### src/rtl/raster_pkg.sv
// Shared definitions for the triangle rasterizer.
//   SCREEN_W/SCREEN_H : default raster scanned per frame
//   COORD_W           : unsigned vertex/pixel coordinate width
//   EDGE_W            : signed edge-function width (>= 2*COORD_W+2)
//   BARY_W            : width of the ua/va/wa/a output fields
//   rast_state_e      : scan controller states
//   pixel_inside()    : inclusive inside test on the three edge values
package raster_pkg;

    localparam int SCREEN_W = 640;
    localparam int SCREEN_H = 480;
    localparam int COORD_W  = 10;
    localparam int EDGE_W   = 22;
    localparam int BARY_W   = 20;

    typedef enum logic [1:0] {
        IDLE,
        SETUP1,
        SETUP2,
        SCAN
    } rast_state_e;

    // A pixel is covered only by a front-facing, non-degenerate triangle,
    // and pixels exactly on an edge (E == 0) count as inside.
    function automatic logic pixel_inside(input logic area_pos,
                                          input logic e12_ge0,
                                          input logic e20_ge0,
                                          input logic e01_ge0);
        return area_pos & e12_ge0 & e20_ge0 & e01_ge0;
    endfunction

endpackage

### src/rtl/edge_stepper.sv
// Incremental evaluator for one triangle edge function.
//   clk, rst_n   : clock, asynchronous active-low reset
//   load_i       : capture init_i as both current and row-start value,
//                  and latch the per-pixel x step and per-row y step
//   step_x_i     : advance one pixel along the row (E += x step)
//   step_row_i   : wrap to the next row (row-start += y step, E = row-start)
//   init_i       : edge value at pixel (0,0)
//   xstep_i      : -(yj-yi)
//   ystep_i      : (xj-xi)
//   e_o          : edge value at the current pixel
module edge_stepper
    import raster_pkg::*;
#(
    parameter int EW = raster_pkg::EDGE_W
) (
    input  logic                 clk,
    input  logic                 rst_n,
    input  logic                 load_i,
    input  logic                 step_x_i,
    input  logic                 step_row_i,
    input  logic signed [EW-1:0] init_i,
    input  logic signed [EW-1:0] xstep_i,
    input  logic signed [EW-1:0] ystep_i,
    output logic signed [EW-1:0] e_o
);

    logic signed [EW-1:0] cur_q, cur_d;
    logic signed [EW-1:0] row_q, row_d;
    logic signed [EW-1:0] xs_q, xs_d;
    logic signed [EW-1:0] ys_q, ys_d;

    always_comb begin
        cur_d = cur_q;
        row_d = row_q;
        xs_d  = xs_q;
        ys_d  = ys_q;
        if (load_i) begin
            cur_d = init_i;
            row_d = init_i;
            xs_d  = xstep_i;
            ys_d  = ystep_i;
        end else if (step_row_i) begin
            // The next row restarts from the accumulated row-start value,
            // not from the end of the current row.
            row_d = row_q + ys_q;
            cur_d = row_q + ys_q;
        end else if (step_x_i) begin
            cur_d = cur_q + xs_q;
        end
    end

    always_ff @(posedge clk or negedge rst_n) begin
        if (!rst_n) begin
            cur_q <= '0;
            row_q <= '0;
            xs_q  <= '0;
            ys_q  <= '0;
        end else begin
            cur_q <= cur_d;
            row_q <= row_d;
            xs_q  <= xs_d;
            ys_q  <= ys_d;
        end
    end

    assign e_o = cur_q;

endmodule

### src/rtl/triangle_rasterizer.sv
// Scans a WIDTH x HEIGHT raster for one triangle and streams one record per
// pixel (raster order) with edge weights, twice-area and a visible flag.
//   clk, rst_n          : clock, asynchronous active-low reset
//   start               : one-cycle request, vertices sampled when idle
//   x0,y0,x1,y1,x2,y2   : CCW vertices in y-down screen space
//   busy                : frame in progress (start accepted .. last handshake)
//   out_valid/out_ready : record handshake
//   px, py              : pixel coordinate of the record
//   ua, va, wa          : E12, E20, E01 at the pixel (zero when not visible)
//   a                   : twice triangle area (zero if degenerate/back-facing)
//   visible             : pixel inside the triangle (edges inclusive)
//   last                : record is the final pixel of the raster
//   done                : one-cycle pulse after the last handshake
module triangle_rasterizer #(
    parameter int WIDTH   = raster_pkg::SCREEN_W,
    parameter int HEIGHT  = raster_pkg::SCREEN_H,
    parameter int COORD_W = raster_pkg::COORD_W,
    parameter int EDGE_W  = raster_pkg::EDGE_W
) (
    input  logic                          clk,
    input  logic                          rst_n,
    input  logic                          start,
    input  logic [COORD_W-1:0]            x0,
    input  logic [COORD_W-1:0]            y0,
    input  logic [COORD_W-1:0]            x1,
    input  logic [COORD_W-1:0]            y1,
    input  logic [COORD_W-1:0]            x2,
    input  logic [COORD_W-1:0]            y2,
    output logic                          busy,
    output logic                          out_valid,
    input  logic                          out_ready,
    output logic [COORD_W-1:0]            px,
    output logic [COORD_W-1:0]            py,
    output logic [raster_pkg::BARY_W-1:0] ua,
    output logic [raster_pkg::BARY_W-1:0] va,
    output logic [raster_pkg::BARY_W-1:0] wa,
    output logic [raster_pkg::BARY_W-1:0] a,
    output logic                          visible,
    output logic                          last,
    output logic                          done
);

    import raster_pkg::*;

    rast_state_e state_q, state_d;

    logic [COORD_W-1:0] vx_in [3];
    logic [COORD_W-1:0] vy_in [3];
    logic [COORD_W-1:0] vx_q  [3];
    logic [COORD_W-1:0] vy_q  [3];

    // Edge k spans vertex (k+1)%3 -> (k+2)%3: index 0=E12, 1=E20, 2=E01.
    logic signed [EDGE_W-1:0] dx_w [3];
    logic signed [EDGE_W-1:0] dy_w [3];
    logic signed [EDGE_W-1:0] dx_q [3];
    logic signed [EDGE_W-1:0] dy_q [3];
    logic signed [EDGE_W-1:0] init_w [3];
    logic signed [EDGE_W-1:0] e_w [3];
    logic signed [EDGE_W-1:0] area_q, area_d;

    logic [COORD_W-1:0] px_q, px_d;
    logic [COORD_W-1:0] py_q, py_d;
    logic               done_q, done_d;

    logic scan, hs, row_end, at_last;
    logic load, step_x, step_row;
    logic area_pos, vis_w;

    assign vx_in[0] = x0;
    assign vx_in[1] = x1;
    assign vx_in[2] = x2;
    assign vy_in[0] = y0;
    assign vy_in[1] = y1;
    assign vy_in[2] = y2;

    assign scan    = (state_q == SCAN);
    assign hs      = scan && out_ready;
    assign row_end = (px_q == COORD_W'(WIDTH - 1));
    assign at_last = row_end && (py_q == COORD_W'(HEIGHT - 1));

    assign load     = (state_q == SETUP2);
    assign step_x   = hs && !row_end;
    assign step_row = hs && row_end && !at_last;

    for (genvar k = 0; k < 3; k++) begin : g_edge
        localparam int I = (k + 1) % 3;
        localparam int J = (k + 2) % 3;

        assign dx_w[k] = $signed(EDGE_W'(vx_q[J])) - $signed(EDGE_W'(vx_q[I]));
        assign dy_w[k] = $signed(EDGE_W'(vy_q[J])) - $signed(EDGE_W'(vy_q[I]));

        // E(0,0) = (xj-xi)*(0-yi) - (yj-yi)*(0-xi)
        assign init_w[k] = dy_q[k] * $signed(EDGE_W'(vx_q[I]))
                         - dx_q[k] * $signed(EDGE_W'(vy_q[I]));

        edge_stepper #(.EW(EDGE_W)) u_edge (
            .clk        (clk),
            .rst_n      (rst_n),
            .load_i     (load),
            .step_x_i   (step_x),
            .step_row_i (step_row),
            .init_i     (init_w[k]),
            .xstep_i    (-dy_q[k]),
            .ystep_i    (dx_q[k]),
            .e_o        (e_w[k])
        );
    end

    // E01(x2,y2) rewritten with the registered E20 differences:
    // (x1-x0)*(y2-y0) - (y1-y0)*(x2-x0), where (x2-x0) = -dx20, (y2-y0) = -dy20.
    always_comb begin
        area_d = area_q;
        if (state_q == SETUP2) begin
            area_d = dy_q[2] * dx_q[1] - dx_q[2] * dy_q[1];
        end
    end

    always_comb begin
        state_d = state_q;
        px_d    = px_q;
        py_d    = py_q;
        done_d  = 1'b0;
        case (state_q)
            IDLE: begin
                if (start) state_d = SETUP1;
            end
            SETUP1: state_d = SETUP2;
            SETUP2: begin
                state_d = SCAN;
                px_d    = '0;
                py_d    = '0;
            end
            SCAN: begin
                if (hs) begin
                    if (at_last) begin
                        state_d = IDLE;
                        done_d  = 1'b1;
                    end else if (row_end) begin
                        px_d = '0;
                        py_d = py_q + 1'b1;
                    end else begin
                        px_d = px_q + 1'b1;
                    end
                end
            end
            default: state_d = IDLE;
        endcase
    end

    always_ff @(posedge clk or negedge rst_n) begin
        if (!rst_n) begin
            state_q <= IDLE;
            px_q    <= '0;
            py_q    <= '0;
            done_q  <= 1'b0;
            area_q  <= '0;
            for (int k = 0; k < 3; k++) begin
                vx_q[k] <= '0;
                vy_q[k] <= '0;
                dx_q[k] <= '0;
                dy_q[k] <= '0;
            end
        end else begin
            state_q <= state_d;
            px_q    <= px_d;
            py_q    <= py_d;
            done_q  <= done_d;
            area_q  <= area_d;
            // Vertices are only captured from IDLE; a start during a frame
            // leaves the triangle being scanned untouched.
            if (state_q == IDLE && start) begin
                for (int k = 0; k < 3; k++) begin
                    vx_q[k] <= vx_in[k];
                    vy_q[k] <= vy_in[k];
                end
            end
            if (state_q == SETUP1) begin
                for (int k = 0; k < 3; k++) begin
                    dx_q[k] <= dx_w[k];
                    dy_q[k] <= dy_w[k];
                end
            end
        end
    end

    // Record fields decode only registered state, so out_ready never reaches
    // out_valid or the data combinationally and fields hold during stalls.
    assign area_pos = (area_q > 0);
    assign vis_w    = scan && pixel_inside(area_pos, e_w[0] >= 0, e_w[1] >= 0, e_w[2] >= 0);

    assign busy      = (state_q != IDLE);
    assign out_valid = scan;
    assign px        = scan ? px_q : '0;
    assign py        = scan ? py_q : '0;
    assign ua        = vis_w ? e_w[0][BARY_W-1:0] : '0;
    assign va        = vis_w ? e_w[1][BARY_W-1:0] : '0;
    assign wa        = vis_w ? e_w[2][BARY_W-1:0] : '0;
    assign a         = (scan && area_pos) ? area_q[BARY_W-1:0] : '0;
    assign visible   = vis_w;
    assign last      = scan && at_last;
    assign done      = done_q;

endmodule

### config.mk
export PLATFORM = ihp-sg13g2
export DESIGN_NAME = triangle_rasterizer
export DESIGN_NICKNAME = d
export VERILOG_FILES = /design/src/rtl/raster_pkg.sv /design/src/rtl/edge_stepper.sv /design/src/rtl/triangle_rasterizer.sv
export SDC_FILE = /design/constraint.sdc
export NUM_CORES = 2
export LEC_CHECK = 0
export BUFFER_PORTS_ARGS = -buffer_cell sg13g2_buf_2
export CORE_UTILIZATION = 40
export DETAILED_ROUTE_END_ITERATION = 10
export HOLD_SLACK_MARGIN = 0.1
export PLACE_DENSITY = 0.66
export SLEW_MARGIN = 10
export SYNTH_ARGS = -nofsm -noshare
export SYNTH_HDL_FRONTEND = slang
export SYNTH_SLANG_ARGS = --single-unit
export TNS_END_PERCENT = 5
### constraint.sdc
create_clock -name clk -period 6.4 [get_ports clk]
set_input_delay 0.32 -clock clk [delete_from_list [all_inputs] [get_ports clk]]
set_output_delay 0.32 -clock clk [all_outputs]
set_load 0.005 [all_outputs]
### ihp-sg13g2_excerpts/config.mk
# Excerpt of ihp-sg13g2/config.mk
# A value set with ?= is a default, which the design's own settings replace.
export DONT_USE_CELLS += \
sg13g2_lgcp_1 \
sg13g2_sighold \
sg13g2_slgcp_1 \
sg13g2_dfrbp_2
export MIN_ROUTING_LAYER    ?= Metal2
export MAX_ROUTING_LAYER    ?= Metal5
### ihp-sg13g2_excerpts/tech.lef
# Excerpt of ihp-sg13g2/lef/sg13g2_tech.lef
LAYER Metal2
  TYPE ROUTING ;
  DIRECTION VERTICAL ;
  PITCH 0.48 ;
  WIDTH 0.20 ;
END Metal2
LAYER Metal3
  TYPE ROUTING ;
  DIRECTION HORIZONTAL ;
  PITCH 0.42 ;
  WIDTH 0.20 ;
END Metal3
LAYER Metal4
  TYPE ROUTING ;
  DIRECTION VERTICAL ;
  PITCH 0.48 ;
  WIDTH 0.20 ;
END Metal4
LAYER Metal5
  TYPE ROUTING ;
  DIRECTION HORIZONTAL ;
  PITCH 0.42 ;
  WIDTH 0.20 ;
END Metal5
# Excerpt of ihp-sg13g2/lef/sg13g2_stdcell.lef
SITE CoreSite
  CLASS CORE ;
  SIZE 0.48 BY 3.78 ;
END CoreSite
### ihp-sg13g2_excerpts/setRC.tcl
# Excerpt of ihp-sg13g2/setRC.tcl
# kohm/um and pF/um, for estimates until the routed wires are extracted.
set_layer_rc -layer Metal2 -resistance 2.53519E-03 -capacitance 1.69121E-04
set_layer_rc -layer Metal3 -resistance 1.54329E-03 -capacitance 1.82832E-04
set_layer_rc -layer Metal4 -resistance 6.31424E-04 -capacitance 1.66454E-04
set_layer_rc -layer Metal5 -resistance 6.84051E-04 -capacitance 8.57431E-05
set_wire_rc -signal -resistance 2.07259E-03 -capacitance 1.73072E-04
set_wire_rc -clock -resistance 2.48603E-03 -capacitance 1.44812E-04
### ihp-sg13g2_excerpts/cells.lib
/* An excerpt, not the whole library; the values are those that the flow read. Cells: for some kinds
   of gate, the type with the most total area after synthesis. It also covers part of the worst
   setup path after layout. Some of that path's arcs have their delay table, in full. Of an arc's
   conditions, only those that set its delay on the path are kept. Other cells, attributes and
   tables are omitted. */
/* ihp-sg13g2/lib/sg13g2_stdcell_typ_1p20V_25C.lib */
library (sg13g2_stdcell_typ_1p20V_25C) {
  delay_model : table_lookup;
  capacitive_load_unit (1,pf);
  leakage_power_unit : "1pW";
  time_unit : "1ns";
  voltage_unit : "1V";
  input_threshold_pct_fall : 50;
  input_threshold_pct_rise : 50;
  nom_temperature : 25;
  nom_voltage : 1.2;
  output_threshold_pct_fall : 50;
  output_threshold_pct_rise : 50;
  slew_lower_threshold_pct_fall : 20;
  slew_lower_threshold_pct_rise : 20;
  slew_upper_threshold_pct_fall : 80;
  slew_upper_threshold_pct_rise : 80;
  operating_conditions (sg13g2_stdcell_typ_1p20V_25C) {
    process : 1;
    temperature : 25;
    voltage : 1.2;
  }
  lu_table_template (TIMING_DELAY_7x7ds1) {
    variable_1 : input_net_transition;
    variable_2 : total_output_net_capacitance;
  }
  cell (sg13g2_buf_1) {
    area : 7.2576;
    pin (X) {
      direction : "output";
      function : "A";
      timing () {
        related_pin : "A";
        timing_sense : positive_unate;
        timing_type : combinational;
        cell_rise (TIMING_DELAY_7x7ds1) {
          index_1 ("0.0186, 0.0966, 0.174, 0.3294, 0.6408, 1.263, 2.5074");
          index_2 ("0.001, 0.0234, 0.039, 0.0648, 0.108, 0.18, 0.3");
          values ( \
            "0.0497009, 0.115315, 0.158891, 0.230819, 0.350969, 0.551218, 0.884669", \
            "0.0829743, 0.149228, 0.192875, 0.26469, 0.385024, 0.585176, 0.91895", \
            "0.103788, 0.170779, 0.214343, 0.286279, 0.406452, 0.606907, 0.940268", \
            "0.132908, 0.202704, 0.246186, 0.317797, 0.437829, 0.63809, 0.971759", \
            "0.172056, 0.249008, 0.292117, 0.363637, 0.483223, 0.683356, 1.01661", \
            "0.224761, 0.315172, 0.358203, 0.429152, 0.5489, 0.747993, 1.08054", \
            "0.295565, 0.406667, 0.45348, 0.525325, 0.64542, 0.845755, 1.1786" \
          );
        }
      }
    }
    pin (A) {
      direction : "input";
      capacitance : 0.00226339;
    }
  }
  cell (sg13g2_dfrbpq_1) {
    area : 48.9888;
    cell_leakage_power : 510.516;
    pin (Q) {
      direction : "output";
      function : "IQ";
    }
    pin (CLK) {
      direction : "input";
      capacitance : 0.00276968;
    }
    pin (D) {
      direction : "input";
      capacitance : 0.00141962;
    }
    pin (RESET_B) {
      direction : "input";
      capacitance : 0.00508666;
    }
    ff (IQ,IQN) {
      clear : "RESET_B'";
      clocked_on : "CLK";
      next_state : "D";
    }
  }
  cell (sg13g2_nand2_1) {
    area : 7.2576;
    cell_leakage_power : 81.2456;
    pin (Y) {
      direction : "output";
      function : "!(A*B)";
    }
    pin (A) {
      direction : "input";
      capacitance : 0.00288593;
    }
    pin (B) {
      direction : "input";
      capacitance : 0.00297812;
    }
  }
  cell (sg13g2_o21ai_1) {
    area : 9.072;
    cell_leakage_power : 126.64;
    pin (Y) {
      direction : "output";
      function : "!((A1+A2)*B1)";
      timing () {
        related_pin : "A2";
        timing_sense : negative_unate;
        timing_type : combinational;
        cell_rise (TIMING_DELAY_7x7ds1) {
          index_1 ("0.0186, 0.0966, 0.174, 0.3294, 0.6408, 1.263, 2.5074");
          index_2 ("0.001, 0.0234, 0.039, 0.0648, 0.108, 0.18, 0.3");
          values ( \
            "0.0584838, 0.216364, 0.323736, 0.501108, 0.797254, 1.29094, 2.11355", \
            "0.0878974, 0.251992, 0.359716, 0.537206, 0.834034, 1.32767, 2.1505", \
            "0.108542, 0.286795, 0.394957, 0.572486, 0.869307, 1.3633, 2.186", \
            "0.138326, 0.351492, 0.466028, 0.646014, 0.942668, 1.43697, 2.25916", \
            "0.182284, 0.454787, 0.590403, 0.787454, 1.09313, 1.58775, 2.4096", \
            "0.246029, 0.602823, 0.773941, 1.01491, 1.36082, 1.8818, 2.7062", \
            "0.341258, 0.812032, 1.03885, 1.34698, 1.78162, 2.39048, 3.28783" \
          );
        }
      }
    }
    pin (A1) {
      direction : "input";
      capacitance : 0.00337155;
    }
    pin (A2) {
      direction : "input";
      capacitance : 0.0033406;
    }
    pin (B1) {
      direction : "input";
      capacitance : 0.00320963;
    }
  }
  cell (sg13g2_xnor2_1) {
    area : 14.5152;
    cell_leakage_power : 194.767;
    pin (Y) {
      direction : "output";
      function : "!(A^B)";
    }
    pin (A) {
      direction : "input";
      capacitance : 0.00562179;
    }
    pin (B) {
      direction : "input";
      capacitance : 0.00508831;
    }
  }
  cell (sg13g2_xor2_1) {
    area : 14.5152;
    pin (X) {
      direction : "output";
      function : "(A^B)";
      timing () {
        related_pin : "A";
        timing_sense : positive_unate;
        timing_type : combinational;
        when : "!B";
        cell_rise (TIMING_DELAY_7x7ds1) {
          index_1 ("0.0186, 0.0966, 0.174, 0.3294, 0.6408, 1.263, 2.5074");
          index_2 ("0.001, 0.0234, 0.039, 0.0648, 0.108, 0.18, 0.3");
          values ( \
            "0.0718354, 0.20564, 0.296091, 0.445045, 0.694123, 1.10901, 1.8009", \
            "0.108702, 0.241829, 0.332504, 0.481608, 0.731002, 1.14627, 1.83807", \
            "0.133612, 0.266107, 0.356604, 0.505868, 0.755481, 1.17018, 1.86198", \
            "0.170334, 0.302101, 0.392365, 0.541445, 0.790967, 1.2063, 1.8977", \
            "0.222817, 0.356297, 0.446345, 0.594935, 0.844276, 1.25952, 1.95092", \
            "0.293503, 0.432867, 0.521934, 0.669898, 0.91868, 1.33356, 2.0253", \
            "0.387629, 0.541088, 0.629822, 0.776436, 1.02483, 1.43892, 2.13028" \
          );
        }
      }
    }
    pin (A) {
      direction : "input";
      capacitance : 0.00574527;
    }
    pin (B) {
      direction : "input";
      capacitance : 0.00513561;
    }
  }
}
# The excerpt's cells in the synthesized netlist
# synth_cell_usage
lib_cell	n	total_area_um2
xnor2_1	1852	26882.2
dfrbpq_1	372	18223.8
nand2_1	1955	14188.6
o21ai_1	1377	12492.1
xor2_1	677	9826.8
buf_1	1094	7939.8
types not in the excerpt (32)	5533	54767.5
all cells	12860	144320.8

# Slew, load and delay along the final worst setup path
# Extracted parasitics: loads include the wires, and delays are computed at the effective capacitance, not at the whole load.
# layout_path_start
path_kind	register to register
launch_clk_at_ns	0.3266
# layout_arcs
lib_cell	pins	edges	input_wire_delay_ns	input_transition_ns	load_pF	cell_delay_ns
dfrbpq_1	CLK -> Q	rise -> rise	0.0000	0.0293	0.0366	0.2629
buf_1	A -> X	rise -> rise	0.0008	0.1534	0.0252	0.1700
buf_1	A -> X	rise -> rise	0.0002	0.1095	0.0223	0.1494
buf_1	A -> X	rise -> rise	0.0001	0.0986	0.0305	0.1693
buf_1	A -> X	rise -> rise	0.0004	0.1302	0.0371	0.1963
nand2_1	B -> Y	rise -> fall	0.0008	0.1570	0.0124	0.1314
and2_1	B -> X	fall -> fall	0.0000	0.1080	0.0042	0.1091
o21ai_1	A1 -> Y	fall -> rise	0.0000	0.0266	0.0150	0.1678
xor2_1	B -> X	rise -> rise	0.0002	0.1818	0.0073	0.1656
xnor2_1	B -> Y	rise -> rise	0.0001	0.0964	0.0181	0.1824
xnor2_1	A -> Y	rise -> rise	0.0003	0.1861	0.0171	0.2082
xor2_1	A -> X	rise -> rise	0.0002	0.1798	0.0072	0.1716
(+8 left out)	--	--	--	--	--	--
a221oi_1	B1 -> Y	fall -> rise	0.0002	0.1195	0.0052	0.1668
o21ai_1	A1 -> Y	rise -> fall	0.0000	0.1372	0.0222	0.1860
nand4_1	B -> Y	fall -> rise	0.0005	0.1540	0.0084	0.1024
a22oi_1	B2 -> Y	rise -> fall	0.0001	0.0754	0.0052	0.0728
a221oi_1	A2 -> Y	fall -> rise	0.0001	0.0921	0.0286	0.3934
o21ai_1	A1 -> Y	rise -> fall	0.0008	0.4079	0.0173	0.2311
o21ai_1	A2 -> Y	fall -> rise	0.0001	0.1670	0.0036	0.1275
and2_2	A -> X	rise -> rise	0.0000	0.0937	0.0109	0.1341
a221oi_1	B1 -> Y	rise -> fall	0.0001	0.0416	0.0038	0.0671
a21oi_1	A1 -> Y	fall -> rise	0.0000	0.1428	0.0064	0.1161
xnor2_1	A -> Y	rise -> fall	0.0000	0.0910	0.0042	0.0898
o21ai_1	A2 -> Y	fall -> rise	0.0000	0.0642	0.0042	0.0985
# layout_capture
arrival_time_ns	5.5930
required_ns	6.5921
path_slack_ns	0.9991

==> impl_summary.log <==
INFO  metric synth_seq_area_share = 12.6%
INFO  metric final-seq-area = around 18000 sq um
INFO  metric drt_pre_antenna_iters = 5
INFO  metric grt-ovfl-total = 0
INFO  metric dp_hpwl = around 300000 um
INFO  metric wl_metal3 = 172000 um
INFO  metric metal2_length = 163000 um
INFO  metric cts-buffers-inserted = 56
INFO  metric min_delay_path_depth = 2
INFO  metric min_delay_worst_endpoint = vy_q[26]$_DFFE_PN0P_
INFO  metric post_synth_instance_area = 144000 sq um
INFO  metric ys_seq_elements = 372
INFO  metric cts.root.buffer_cell = buf_16
INFO  metric irDropWorstVdd = 0.00551 V
INFO  metric power.switching_fraction = between 15 and 20%
INFO  metric numClockSinks = about 370
INFO  metric finalHoldViolCount = 0
INFO  metric grt_start_max_net_pins = 9
INFO  metric cpPeakStageDelay = 390 ps
INFO  metric layout_common_cells = nand2_1 (1955), xnor2_1 (1852), o21ai_1 (1377), nor2_1 (1010), buf_1 (914)
INFO  metric route.antenna.remaining_nets = 0
INFO  metric clock_path_buffers = 3
INFO  metric postCtsSetupRepairBufs = 0
INFO  metric finalSetupViolCount = 0
INFO  metric worst_hold_launch = y0[6]
INFO  metric cp-start-kind = flop
INFO  metric antenna_found_initial = 4
INFO  metric final_layout_size_suffix_gt1_share = 2.33%
INFO  metric max_cap_viol_count = 0
INFO  metric grtUsagemetal2 = 24.4%
INFO  metric floorplan.core_area = 358000 sq um
INFO  metric floorplan.rows = 158
INFO  metric clk_latency = 340 ps
INFO  metric final.fill_count = 23800
INFO  metric finish.instance_area = 140000 sq um
INFO  metric worst_ep_arrival_time = 5590 ps
INFO  metric commonest_non_fill_non_tap_cell_in_the_layout = nand2_1
INFO  metric grt_util_metal3 = 19.4%
INFO  metric worstReg2RegEnd = area_q[21]$_DFFE_PN0P_
INFO  metric area_enclosed_by_the_die_boundary = 404000 sq um
INFO  metric well_tap_count = 0
INFO  metric via_total_after_detailed_routing = 80800
INFO  metric globalRouteTotalUtil = between 10% and 20%
INFO  metric leak = 14100 nW
INFO  metric floorplan.die.width = about 640 um
INFO  metric drv_fanout = 0
INFO  metric area_of_combinational_cells_with_multiple_inputs = 109000 sq um
INFO  metric synth.yosys.warnings = 1
INFO  metric period_needed = 5400 ps
INFO  metric vias_per_cell = 6.50
INFO  metric level_count_of_the_clock_h_tree = 3
INFO  metric timing_worst_setup_path_type = flop to flop
INFO  metric portBuffers = 168
INFO  metric die_height = 636 um
INFO  metric metal4_length = between 20000 and 25000 um
INFO  metric placed_instance_area = 137000 sq um
INFO  metric drcViolationCount = 0
INFO  metric p_per_area = 38.8 nW/um^2
INFO  metric slew_violations = 0
INFO  metric grtUsagemetal4 = 0.300%
INFO  metric syn_avg_cell_area = 11.2 sq um
INFO  metric ctsHoldBuffers = 31
INFO  metric cellInternalPower = roughly 0.0045 W
INFO  metric worstMarginPinSlew = approximately 860 ps
INFO  metric data_required_time_of_the_worst_path = 6590 ps
INFO  metric pwr-share-comb = approximately 2.8%
INFO  metric area.growth.synth_to_final = -2.78%
INFO  metric grt_pass1_wl = 528000 um
INFO  metric drt_first_iter_violations = 5246
INFO  metric maxSlewHeadroom = 65.6%
INFO  metric num_io_pins = between 150 and 200
INFO  metric timing.setup.tns = 0 ps
INFO  metric grt_pass1_vias = ~75000
INFO  metric finalNetCount = 12500
INFO  metric avgRoutedWirePerCell = ~29 um
INFO  metric clk_pin_slew_worst_paths = 30 ps
INFO  metric worst_setup_path_end_kind = flop
INFO  metric max_clock_freq = around 190 MHz
INFO  metric num_antenna_cells = 0
INFO  metric gp_congestion = 0.522
INFO  metric initial_core_util = 40.3%
INFO  metric net-switching-power = 0.000955 W
INFO  metric status = finished clean
INFO  metric cts_tree = done
INFO  metric setup_skew_after_layout = 24.3 ps
INFO  metric timing.final.crit_share = 84.4%
INFO  metric post-place-cells = 12300
INFO  metric post_synth_num_cell_types = 38
INFO  metric r2r_cells = 31
INFO  metric timing.hold.worst.class = input port to flop
INFO  metric power.share.sequential = about 58%
INFO  metric global_route.peak_usage_layer = Metal2
INFO  metric share_clk_of_total_power = 39.6%
INFO  metric reg2reg_from = dx_q[22]$_DFFE_PN0P_
INFO  metric rsz0062_at_grt = false
INFO  metric post_cts_resized = 0
INFO  metric cp_max_fo = 8
INFO  metric critPathSlowestCell = a221oi_1
INFO  metric post_layout_nonfiller_instances = 12400
INFO  metric synthesis.instances = about 13000
INFO  metric postRouteWirelength = 356000 um
INFO  metric reg2reg_slack = 1000 ps
INFO  metric mappedNetlistNets = about 13000
routing by layer:
| metal | up-vias | share of wire [%] |
|---|---|---|
| Metal1 | 41000 | - |
| Metal2 | 37100 | 46 |
| Metal3 | 2622 | 48 |
| Metal4 | 71 | 5.8 |
| Metal5 | - | 0.22 |
final cells by class:
| cell class | instances | area share, % |
|---|---|---|
| timing repair buffer | 1140 | 6.44 |
| multi-input combinational | 10500 | 77.3 |
| clock inverter | 3 | 0.0129 |
| inverter | 350 | 1.37 |
| sequential | 372 | 13.0 |
| clock buffer | 57 | 1.84 |
cell usage after synthesis, drive strengths merged:
cell type | number | area [sq um]
nand4 | 148 | 1610
mux2 | 136 | 2470
and3 | 56 | 711
o21ai | 1377 | 12500
a21o | 308 | 3910
nor2 | 1015 | 7380
xnor2 | 1852 | 26900
and2 | 382 | 3470
nand3b | 56 | 711
dfrbpq | 372 | 18200
a21oi | 864 | 7920
and4 | 24 | 348
inv | 350 | 1930
or4 | 11 | 160
nand3 | 263 | 2390
nor3 | 202 | 1850
xor2 | 677 | 9830
or2 | 209 | 1900
a221oi | 118 | 1710
nand2b | 259 | 2350
nor4 | 34 | 381
buf | 1631 | 15700
or3 | 59 | 749
a22oi | 293 | 3180
nand2 | 1972 | 14400
nor2b | 192 | 1750
flip-flops by register name, summed over array words and instances, names as in the netlist, 30 cells and up:
register,flops
vy_q,30
g_edge.u_edge.xs_q,36
dy_q,33
dx_q,33
g_edge.u_edge.ys_q,33
g_edge.u_edge.e_o,66
g_edge.u_edge.row_q,66
vx_q,30
power groups by stage:
stage	combinational, W	sequential [W]	clock [W]
global route	0.000169	0.00314	0.00223
global placement	0.000135	0.00316	0
floorplan	0.0000733	0.00314	0
finish	0.000153	0.00314	0.00216
detailed placement	0.000136	0.00316	0
CTS	0.000149	0.00314	0.00214
worst max path at each step:
stage	cells after the start	startpoint	slack [ps]	to
after floorplan	36	dy_q[24]$_DFFE_PN0P_	2260	g_edge[1].u_edge.e_o[21]$_DFFE_PN0P_
after global placement	31	dx_q[22]$_DFFE_PN0P_	1100	area_q[21]$_DFFE_PN0P_
after detailed placement	31	dx_q[22]$_DFFE_PN0P_	970	area_q[21]$_DFFE_PN0P_
after CTS	31	dx_q[22]$_DFFE_PN0P_	960	area_q[21]$_DFFE_PN0P_
after global routing	31	dx_q[22]$_DFFE_PN0P_	350	area_q[21]$_DFFE_PN0P_
final	31	dx_q[22]$_DFFE_PN0P_	1000	area_q[21]$_DFFE_PN0P_
worst max-delay path, delay by kind of cell (launching register included):
kind / cells / cell delay, ps
AOI/OAI and AO/OA: 13 / 2020
DFF: 1 / 260
buffers and inverters: 4 / 690
and+or+nand+nor: 7 / 1060
xor gates and xnor gates: 7 / 1230
kinds of logic after synthesis:
logic type,count (synthesis),synth area share [%]
flip-flops,372,12.6
buffers and inverters,1981,12.2
AO/OA/AOI/OAI,2960,20.2
AND/OR/NAND/NOR,4882,27.8
XOR/XNOR,2529,25.4
multiplexers,136,1.71
metrics by stage:
| stage | power, W | hold WS, ps | setup WS, ps | util, % |
|---|---|---|---|---|
| global placement | 0.00330 | 281 | 1100 | 38.2 |
| floorplan | 0.00322 | 262 | 2260 | - |
| finish | 0.00545 | 196 | 999 | 39.2 |
| detailed placement | 0.00330 | 288 | 970 | 38.2 |
| global route | 0.00554 | 101 | 351 | 39.2 |
| CTS | 0.00542 | 101 | 958 | 39.1 |
Note: power is estimated with default switching activity, not from simulation.
